==> config.mk <==
export PLATFORM = ihp-sg13g2
export DESIGN_NAME = reg_dump
export DESIGN_NICKNAME = d
export VERILOG_FILES = /design/src/rtl/regfile_pkg.sv /design/src/rtl/reg_dump.sv
export SDC_FILE = /design/constraint.sdc
export NUM_CORES = 1
export LEC_CHECK = 0
export BUFFER_PORTS_ARGS = -buffer_cell sg13g2_buf_2
export CAP_MARGIN = 20
export CORE_MARGIN = 24
export CORE_UTILIZATION = 45
export DETAILED_ROUTE_END_ITERATION = 8
export PLACE_DENSITY_LB_ADDON = 0.1
export RECOVER_POWER = 25
export SYNTH_ARGS = -nofsm -noshare
export SYNTH_HDL_FRONTEND = slang
export SYNTH_SLANG_ARGS = --single-unit
==> constraint.sdc <==
create_clock -name Clk -period 1.7 [get_ports Clk]
set_input_delay 0.17 -clock Clk [delete_from_list [all_inputs] [get_ports Clk]]
set_output_delay 0.17 -clock Clk [all_outputs]
set_load 0.01 [all_outputs]
==> src/rtl/regfile_pkg.sv <==
// regfile_pkg: register-file constants shared with RegFile and the dump FSM state type
package regfile_pkg;
  localparam int REG_DW = 8;
  localparam int REG_AW = 3;
  localparam int REG_COUNT = 8;
  typedef enum logic [1:0] {IDLE, FETCH, SEND} dump_state_t;
endpackage

==> src/rtl/reg_dump.sv <==
// reg_dump: walks RegFile port A over an address range and streams each value out over valid/ready
module reg_dump
  import regfile_pkg::*;
#(
  parameter int DW = REG_DW,
  parameter int AW = REG_AW
) (
  input  logic          Clk,
  input  logic          Reset,
  input  logic          Start,
  input  logic [AW-1:0] First,
  input  logic [AW-1:0] Last,
  output logic [AW-1:0] Ra,
  input  logic [DW-1:0] RdatA,
  output logic          OutValid,
  input  logic          OutReady,
  output logic [DW-1:0] OutData,
  output logic [AW-1:0] OutAddr,
  output logic          Busy,
  output logic          Done
);
  dump_state_t state_q, state_d;
  logic [AW-1:0] last_q, last_d, ra_q, ra_d, addr_q, addr_d;
  logic [DW-1:0] data_q, data_d;
  logic valid_q, valid_d, busy_q, busy_d, done_q, done_d;
  always_comb begin
    state_d = state_q;
    last_d  = last_q;
    ra_d    = ra_q;
    addr_d  = addr_q;
    data_d  = data_q;
    valid_d = valid_q;
    busy_d  = busy_q;
    done_d  = 1'b0;
    case (state_q)
      IDLE: if (Start) begin
        last_d  = Last;
        ra_d    = First;
        busy_d  = 1'b1;
        state_d = FETCH;
      end
      FETCH: begin
        data_d  = RdatA;
        addr_d  = ra_q;
        valid_d = 1'b1;
        state_d = SEND;
      end
      SEND: if (OutReady) begin
        valid_d = 1'b0;
        if (addr_q == last_q) begin
          busy_d  = 1'b0;
          done_d  = 1'b1;
          state_d = IDLE;
        end else begin
          ra_d    = ra_q + 1'b1;
          state_d = FETCH;
        end
      end
      default: state_d = IDLE;
    endcase
  end
  always_ff @(posedge Clk) begin
    if (Reset) begin
      state_q <= IDLE;
      last_q  <= '0;
      ra_q    <= '0;
      addr_q  <= '0;
      data_q  <= '0;
      valid_q <= 1'b0;
      busy_q  <= 1'b0;
      done_q  <= 1'b0;
    end else begin
      state_q <= state_d;
      last_q  <= last_d;
      ra_q    <= ra_d;
      addr_q  <= addr_d;
      data_q  <= data_d;
      valid_q <= valid_d;
      busy_q  <= busy_d;
      done_q  <= done_d;
    end
  end
  assign Ra       = ra_q;
  assign OutValid = valid_q;
  assign OutData  = data_q;
  assign OutAddr  = addr_q;
  assign Busy     = busy_q;
  assign Done     = done_q;
endmodule

==> metrics.txt, run 1 <==
status=complete, no violations; number of global-route vias before repair=948; CP max FO=7; routed wl Metal4=73 um; DR vias=889; worst slack, placed=667 ps; leading area contributor after synthesis=dfrbpq_1; final instance area=2400 um2; area grow syn2layout=25.4%; Inserted Diodes=0; Final Max Slew Viols=0; Tapcells=0; CTS clock-pin slew for the worst setup and hold paths=60 ps; min Tclk post-route=1080 ps; WL/cell=22.1 um; setup ws final=617 ps; CTS tree=done; number of I/O pins=35; Lkg Pwr=0.102 uW; max_cap viols=0; first-pass GRT wire length=5970 um; CTS Sinks=22; crit path DAT=1130 ps; CP Data Required Time=1750 ps; Setup Buffers After CTS=0; period utilization=63.7%; Final setup viols=0; CTS Buf Count=5; initial antenna violation count=0; startpoint types=flip-flop; Slew headroom=91.4%; Die X=113 um; Hold Startpoint=Reset; gpl congestion=0.514; num rows=16; Final ANT Viol Nets=0; # H-tree levels=2; Syn Area/Cell=16.9 um2; Synth area leaders=dfrbpq_1 (56%), a21oi_1 (9.5%), nand2_1 (9.5%); Tightest Pin Transition=216 ps; # DRC=0; Fmax=0.923 GHz; CTS Root Cell=buf_2; Yosys cell types=24; core area=3920 um2; First DRT Iteration DRCs=94; pin count of the biggest net entering global routing=9; Gate Count Post-Synth=113; post-synth top area share=56.3%; CTS Buffer Depth=2; Worst R2R End=Ra[0]; share of layout cells above drive strength 1=20.1%; path type of the worst min-delay path=in2reg; WHS Endpoint=Busy; Initial Util=48.8%; die area=12800 um2; final WL=3850 um; Worst VDD drop=0.00322 V; PostCTS Resize Cnt=0; area of the mapped netlist=1910 um2; placed cell area=2360 um2; Synth warnings=1; global-route usage over all layers=4.47%; Power per Cell Area=426 nW/um2; detailed-routed wire length on Metal3=1650 um; RSZ-0062 raised after global routing=no; DP HPWL=3210 um; Hold Crit Depth=2; First-pass DRT Iterations=4; Layout Skew=6.94 ps; reg-to-reg critical path startpoint=state_q[1]; CP Capture Type=flip-flop; Die Y=113 um; r2r setup slk=620 ps; Fin Setup TNS=0 ps; grt ovf=0; CTS Hold Bufs=0; Seq/Total Area, Yosys=56.3%; Final nets=192; Seq cells post-synth=22; input/output buffers=34; reg2reg path depth=5; WL Metal2=2130 um; drt via density=5.11; max-fanout violation count=0; Final Hold Vio Count=0; Clock Latency Late Sink=200 ps; Setup Crit Path Kind=reg2reg
==> per-stage QoR <==
stage	util (%)	hold WS [ps]	power, uW	cells
after floorplan	-	274	825	134
final	61.3	131	1020	174
after global placement	60.2	285	869	167
after detailed placement	60.2	293	871	167
after global routing	61.3	105	1070	174
after CTS	61.7	125	1030	174
==> logic make-up after synthesis <==
| logic type | synth area share, % |
|---|---|
| other cells | 0.379 |
| mux | 2.84 |
| simple gates | 21.6 |
| compound gates | 13.1 |
| buf+inv | 3.51 |
| xor+xnor | 2.27 |
| flops | 56.3 |
==> worst max-delay path, cell delays in order (launching register included) <==
cell and delay, ps:
dfrbpq_1 240, inv_1 120, and2_1 190, or3_2 160, o21ai_1 60, a221oi_1 160
==> sequential cells by signal (all words and copies together) (netlist names) <==
signal / cells
Busy: 1
Done: 1
OutAddr: 3
OutData: 8
OutValid: 1
Ra: 3
last_q: 3
state_q: 2
==> where the power goes <==
| part | internal [uW] | total, uW | switching (uW) |
|---|---|---|---|
| logic | 49.9 | 108 | 58.1 |
| registers | 732 | 748 | 15.6 |
| clock network | 62.2 | 166 | 104 |
==> placed cells by master, fill, tap and decap left out, types with 2 or more instances in the layout <==
| master | instances |
|---|---|
| a21oi_1 | 20 |
| and2_1 | 5 |
| buf_1 | 12 |
| buf_2 | 31 |
| dfrbpq_1 | 22 |
| inv_1 | 6 |
| mux2_1 | 3 |
| nand2_1 | 25 |
| nand2b_1 | 4 |
| nor2_1 | 3 |
| nor2b_2 | 2 |
| nor3_1 | 3 |
| o21ai_1 | 6 |
| tiehi | 22 |
| xnor2_1 | 2 |
==> how the worst max path moves through the flow <==
stage | startpoint | endpoint | slack [ps] | cells after the start
CTS | state_q[1] | Ra[0] | 650 | 5
global route | state_q[1] | Ra[0] | 530 | 5
detailed placement | Start | Ra[0] | 670 | 6
global placement | state_q[0] | OutAddr[0] | 690 | 4
floorplan | state_q[1] | Ra[0] | 780 | 5
finish | state_q[1] | Ra[0] | 620 | 5
==> cells in the mapped netlist <==
| cell type | n |
|---|---|
| and3_1 | 1 |
| or3_2 | 1 |
| nand4_1 | 1 |
| nor2b_1 | 1 |
| nor2b_2 | 2 |
| inv_2 | 1 |
| nor2_1 | 3 |
| xnor2_1 | 2 |
| buf_4 | 1 |
| xor2_1 | 1 |
| a21oi_1 | 20 |
| buf_1 | 4 |
| nand2_1 | 25 |
| a221oi_1 | 1 |
| nor3_2 | 1 |
| mux2_1 | 3 |
| inv_1 | 3 |
| dfrbpq_1 | 22 |
| nand2b_1 | 4 |
| nor3_1 | 3 |
| tiehi | 1 |
| o21ai_1 | 6 |
| and2_1 | 5 |
| nand3b_1 | 1 |
==> per-layer routing <==
metal   up-vias  part of all wire [%]  GRT usage, %
Metal5        -                     0             0
Metal4        0                   1.9             0
Metal3       20                    43          7.13
Metal2      375                    55          11.2
Metal1      494                     -             -
==> area by class of cell <==
| cell class | count | area, um2 |
|---|---|---|
| multi-input cells | 81 | 762 |
| fillers | 224 | 1520 |
| inverters | 4 | 21.8 |
| clock inverters | 2 | 10.9 |
| flip-flops and latches | 22 | 1080 |
| repair buffers | 38 | 323 |
| tie cells | 22 | 160 |
| clock buffers | 5 | 45.4 |
No activity file was read; power rests on OpenSTA's default activity.
==> inputs of run 2 (changes only) <==
Clock period 1.7 ns to 0.9 ns, I/O delays scaled along.
==> run 2 against run 1 <==
The flow now finishes with violations (setup timing). Power grew 95%. Flip-flop and latch count is the same. Final cell count grew 14%. Sequential power grew 89%. Clock skew grew 8.4 ps. Via count grew 14%. Combinational power grew 130%. Sequential share of layout area shrank 3.2 points. Core utilization grew 5.2 points. Critical path depth is the same. First-iteration DRC count shrank 24%.
==> metrics.txt, run 2 (synthesis results as in run 1) <==
status=finished, violations left (was complete, no violations); failing checks=setup timing; Final Hold Vio Count=0 (unchanged); Layout Skew=15.3 ps (was 6.94 ps); final WL=4500 um (was 3850 um); first-pass GRT wire length=6870 um (was 5970 um); input/output buffers=34 (unchanged); WL Metal2=2610 um (was 2130 um); CTS Root Cell=buf_2 (unchanged); RSZ-0062 raised after global routing=yes (was no); pin count of the biggest net entering global routing=9 (unchanged); CTS clock-pin slew for the worst setup and hold paths=80 ps (was 60 ps); number of global-route vias before repair=1055 (was 948); Fmax=1.04 GHz (was 0.923 GHz); Lkg Pwr=0.0921 uW (was 0.102 uW); worst slack, placed=-81.9 ps (was 667 ps); num rows=16 (unchanged); share of layout cells above drive strength 1=23.2% (was 20.1%); # H-tree levels=2 (unchanged); Worst Hold Margin=37.8 ps (was 131 ps); DP HPWL=3500 um (was 3210 um); drt via density=5.14 (was 5.11); core area=3920 um2 (unchanged); CTS tree=done (unchanged); Clock Latency Late Sink=200 ps (about the same); initial antenna violation count=0 (unchanged); period utilization=107% (was 63.7%); WL/cell=22.7 um (was 22.1 um); detailed-routed wire length on Metal3=1780 um (was 1650 um); crit path DAT=1010 ps (was 1130 ps); max reg flops=8 (unchanged); grt ovf=0 (unchanged); CTS Hold Bufs=0 (unchanged); DR vias=1017 (was 889); gpl congestion=0.513 (was 0.514); CTS Buf Count=5 (unchanged); Final setup viols=5 (was 0); CP max FO=7 (unchanged); First-pass DRT Iterations=4 (unchanged); Hold Crit Depth=2 (unchanged); max_cap viols=0 (unchanged); number of I/O pins=35 (unchanged); max-fanout violation count=0 (unchanged); min Tclk post-route=962 ps (was 1080 ps); Final Max Slew Viols=0 (unchanged); die area=12800 um2 (unchanged); Die Y=113 um (unchanged); Inserted Diodes=0 (unchanged); CTS Buffer Depth=2 (unchanged); CP Capture Type=flip-flop (unchanged); Final ANT Viol Nets=0 (unchanged); First DRT Iteration DRCs=71 (was 94); Worst VDD drop=0.00538 V (was 0.00322 V); path type of the worst min-delay path=in2reg (unchanged); Tapcells=0 (unchanged); setup ws final=-61.9 ps (was 617 ps); Die X=113 um (unchanged); area grow syn2layout=36.0% (was 25.4%); # fillers=209 (was 224); CP Data Required Time=950 ps (was 1750 ps); Final nets=216 (was 192); Power per Cell Area=766 nW/um2 (was 426 nW/um2); startpoint types=flip-flop (unchanged); DR top layer=Metal4 (unchanged); Setup Crit Path Kind=reg2reg (unchanged); commonest non-fill, non-tap cell in the layout=buf_2 (unchanged); Tightest Pin Transition=161 ps (was 216 ps); reg2reg path depth=5 (unchanged); routed wl Metal4=105 um (was 73 um); # DRC=0 (unchanged); global-route usage over all layers=5.00% (was 4.47%); most frequent cells in the layout=buf_2 (34), buf_1 (33), nand2_1 (25), tiehi (22), a21oi_1 (19) (was buf_2 (31), nand2_1 (25), dfrbpq_1 (22), tiehi (22), a21oi_1 (20)); CTS Sinks=22 (unchanged); Initial Util=48.8% (unchanged); Slew headroom=93.6% (was 91.4%)
## run 2: report_power, final
| part | internal (uW) | switching [uW] | total (uW) |
|---|---|---|---|
| Combinational | 116 | 127 | 244 |
| Sequential | 1380 | 29.1 | 1410 |
| Clock | 118 | 219 | 337 |
## run 2: final cells by class
type                       instances  area (um2)  area share (%)
clock buffer                       5        45.4            1.74
clock inverter                     2        10.9           0.418
inverter                           4        23.6           0.906
multi-input combinational         81         777            29.8
sequential                        22        1090            41.7
tie                               22         160            6.13
timing repair buffer              62         503            19.3
## run 2: what timing repair did
| action | 4_1_cts | 5_1_grt |
|---|---|---|
| gates resized for setup | 5 | 1 |
| setup buffers | 8 | 2 |
| pin swaps | 10 | 3 |
| setup endpoints to repair | 7 | 8 |
## run 2: through the flow
stage               TNS [ps]  power [uW]  utilization [%]  instance area (um2)  std cells
global placement       -40.8        1660             63.0                 2470        181
finish                  -212        1990             66.4                 2600        198
detailed placement      -239        1660             63.0                 2470        181
CTS                     -102        1990             66.2                 2590        196
floorplan                  0        1560                -                 2070        134
global route            -669        2070             66.4                 2600        198
## run 2: path summary, 6_finish.rpt
check | start | end | slack (ps)
max | state_q[0] | Ra[0] | -60
min | Reset | OutData[1] | 40
max reg2reg | state_q[0] | Ra[0] | -60
min reg2reg | OutData[3] | OutData[3] | 310
## run 2: worst max-delay path: stages (launching register included)
cell and delay, ps:
dfrbpq_2 240, nand3b_1 130, a21oi_2 110, or3_2 140, o21ai_1 60, a221oi_1 140
## run 2: metal layers
metal,vias up,GRT usage [%]
Metal5,-,0
Metal2,456,13.4
Metal3,22,7.25
Metal4,0,0.151
Metal1,539,-
==> inputs of run 3 (changes only) <==
--- a/config.mk
+++ b/config.mk
@@ -11,6 +11,7 @@
 export CORE_UTILIZATION = 45
 export DETAILED_ROUTE_END_ITERATION = 8
+export HOLD_SLACK_MARGIN = 0.03
 export PLACE_DENSITY_LB_ADDON = 0.1
-export RECOVER_POWER = 25
+export RECOVER_POWER = 50
 export SYNTH_ARGS = -nofsm -noshare
 export SYNTH_HDL_FRONTEND = slang
==> constraint.sdc (replaced) <==
create_clock -name Clk -period 0.9 [get_ports Clk]
set_input_delay 0.225 -clock Clk [delete_from_list [all_inputs] [get_ports Clk]]
set_output_delay 0.225 -clock Clk [all_outputs]
set_load 0.01 [all_outputs]
==> run 3 against run 2 <==
The flow still finishes with violations (setup timing). Count of clock-buffer cells in the layout increased by 1. Routed wire length is 6.0% lower. Power grew 1.1%. Die area unchanged. Via count is 0.79% lower. Combinational power grew 6%. Sequential power about the same. Maximum frequency up 3.3%. Sequential share of layout area down 1.1 points. Core utilization is 2.1 points higher. First-iteration DRC count shrank 23%. Clock power up 2%. Largest cell class unchanged. Largest power group unchanged.
==> metrics.txt, run 3 (synthesis results as in run 1) <==
status=finished, violations left (unchanged); failing checks=setup timing (unchanged); Initial Util=48.8% (unchanged); startpoint types=flip-flop (unchanged); reg-to-reg critical path startpoint=state_q[1] (was state_q[0]); grt ovf=0 (unchanged); WL/cell=20.4 um (was 22.7 um); WHS Endpoint=OutData[2] (was OutData[1]); commonest non-fill, non-tap cell in the layout=buf_1 (was buf_2); number of I/O pins=35 (unchanged); initial antenna violation count=0 (unchanged); Comb power frac=12.8% (was 12.2%); DP HPWL=3320 um (was 3500 um); RSZ-0062 raised after global routing=yes (unchanged); sw frac=18.4% (was 18.8%); reg2reg path depth=6 (was 5); CP Capture Type=flip-flop (unchanged); Hold Startpoint=RdatA[2] (was Reset); CTS clock-pin slew for the worst setup and hold paths=70 ps (was 80 ps); area grow syn2layout=40.4% (was 36.0%); Slew headroom=94.2% (was 93.6%); Pint=1650 uW (was 1620 uW); Fmax=1.07 GHz (was 1.04 GHz); Total Power=2020 uW (was 1990 uW); CTS Buf Count=5 (unchanged); CP Data Required Time=980 ps (was 950 ps); most frequent cells in the layout=buf_1 (45), buf_2 (29), nand2_1 (25), tiehi (22), a21oi_1 (19) (was buf_2 (34), buf_1 (33), nand2_1 (25), tiehi (22), a21oi_1 (19)); final instance area=2690 um2 (was 2600 um2); Tightest Pin Transition=144 ps (was 161 ps); # DRC=0 (unchanged); First-pass DRT Iterations=4 (unchanged); period utilization=103% (was 107%); input/output buffers=34 (unchanged); Final Max Slew Viols=0 (unchanged); setup ws final=-31.0 ps (was -61.9 ps); First DRT Iteration DRCs=55 (was 71); Final nets=224 (was 216); Die Y=113 um (unchanged); CTS Hold Bufs=0 (unchanged); Worst VDD drop=0.00630 V (was 0.00538 V); crit path DAT=1010 ps (about the same); # H-tree levels=2 (unchanged); r2r setup slk=-30 ps (was -60 ps); Layout Skew=5.87 ps (was 15.3 ps); placed cell area=2540 um2 (was 2470 um2); Tapcells=0 (unchanged); Worst R2R End=Ra[1] (was Ra[0]); Hold Crit Depth=3 (was 2); Psw=371 uW (was 375 uW); share of power burned in the clock network=17.1% (was 16.9%); final WL=4230 um (was 4500 um); Final ANT Viol Nets=0 (unchanged); Setup Crit Path Kind=reg2reg (unchanged); min Tclk post-route=931 ps (was 962 ps); max_cap viols=0 (unchanged); Power per Cell Area=750 nW/um2 (was 766 nW/um2); CP max FO=5 (was 7); num rows=16 (unchanged); max-fanout violation count=0 (unchanged); Lkg Pwr=0.0889 uW (was 0.0921 uW); first-pass GRT wire length=6290 um (was 6870 um); Inserted Diodes=0 (unchanged); Die X=113 um (unchanged); max incr delay on CP=220 ps (was 240 ps); share of layout cells above drive strength 1=22.2% (was 23.2%); CTS Sinks=22 (unchanged); core area=3920 um2 (unchanged); CTS tree=done (unchanged); max reg flops=8 (unchanged); global-route usage over all layers=4.67% (was 5.00%); worst-path cell chain=nor2b_2 > and3_1 > or3_2 > buf_2 > nand2b_1 > a21oi_1 (was nand3b_1 > a21oi_2 > or3_2 > o21ai_1 > a221oi_1); DR vias=1009 (was 1017); drt via density=4.87 (was 5.14); number of global-route vias before repair=1029 (was 1055); Reg power frac=70.1% (was 70.8%); Clock Latency Late Sink=200 ps (about the same); gpl congestion=0.509 (was 0.513); die area=12800 um2 (unchanged); Final Hold Vio Count=0 (unchanged); CP max stage cell=dfrbpq_2 (unchanged); CTS Buffer Depth=2 (unchanged); CTS Root Cell=buf_2 (unchanged); path type of the worst min-delay path=in2reg (unchanged); pin count of the biggest net entering global routing=9 (unchanged); Final setup viols=2 (was 5)
## run 3: changes by cell type in the layout (fill, tap and decap cells not counted)
cell      change
nand2b_2      +1
buf_4         +1
buf_2         -5
buf_8         +1
buf_1        +12
nor3_1        +1
dfrbpq_1      -3
nor3_2        -1
nand2b_1      -1
dfrbpq_2      +3
## run 3: repair_timing
| action | in CTS | in global routing |
|---|---|---|
| setup endpoints to repair | 3 | 15 |
| endpoints found under the hold margin | 0 | 0 |
| gates resized for setup | 6 | 9 |
| pin swaps | 10 | 8 |
| gates cloned | 0 | 0 |
| setup buffers | 7 | 3 |
## run 3: power groups by stage
stage               clock network, uW  logic, uW  registers, uW
finish                            345        258           1410
global route                      406        288           1410
CTS                               361        247           1410
detailed placement                  0        236           1440
global placement                    0        232           1430
floorplan                           0        124           1440
## run 3: metal layers
metal / routed length (um) / vias to the layer above / global-route usage [%]
Metal2: 2430 / 431 / 12.3
Metal3: 1720 / 20 / 7.02
Metal1: - / 558 / -
Metal5: 0 / - / 0
Metal4: 78 / 0 / 0
## run 3: final cells by class
cell class,instances,area [um2]
clock buffers,6,52.6
inverters,4,23.6
clock inverters,2,10.9
multi-input cells,81,775
fillers,201,1230
flip-flops and latches,22,1090
repair buffers,70,575
tie cells,22,160
## run 3: worst max-delay path by stage
stage | start | end | slack (ps) | depth (start not counted)
final | state_q[1] | Ra[1] | -30 | 6
after global routing | state_q[0] | Ra[1] | -130 | 6
after CTS | state_q[1] | Ra[1] | -10 | 6
after detailed placement | OutReady | Ra[1] | -80 | 7
after global placement | Start | Ra[2] | -70 | 7
after floorplan | Start | Ra[0] | 4 | 6
## run 3: stage by stage
step                      setup TNS [ps]  setup slack, ps  hold slack [ps]  utilization, %  std cells
after CTS                          -23.4            -13.5              180            68.0        206
after detailed placement            -440            -81.9              290            64.8        191
after global routing                -849             -132              157            68.6        207
final                              -59.2            -31.0              183            68.6        207
after floorplan                        0             3.64              303               -        134
after global placement              -305            -67.2              283            64.8        191
## run 3: worst max-delay path: cells and delay by family, from the launching register on
| family | cells | cell delay (ps) |
|---|---|---|
| compound gates | 1 | 80 |
| flops | 1 | 220 |
| buf+inv | 1 | 80 |
| simple gates | 4 | 410 |
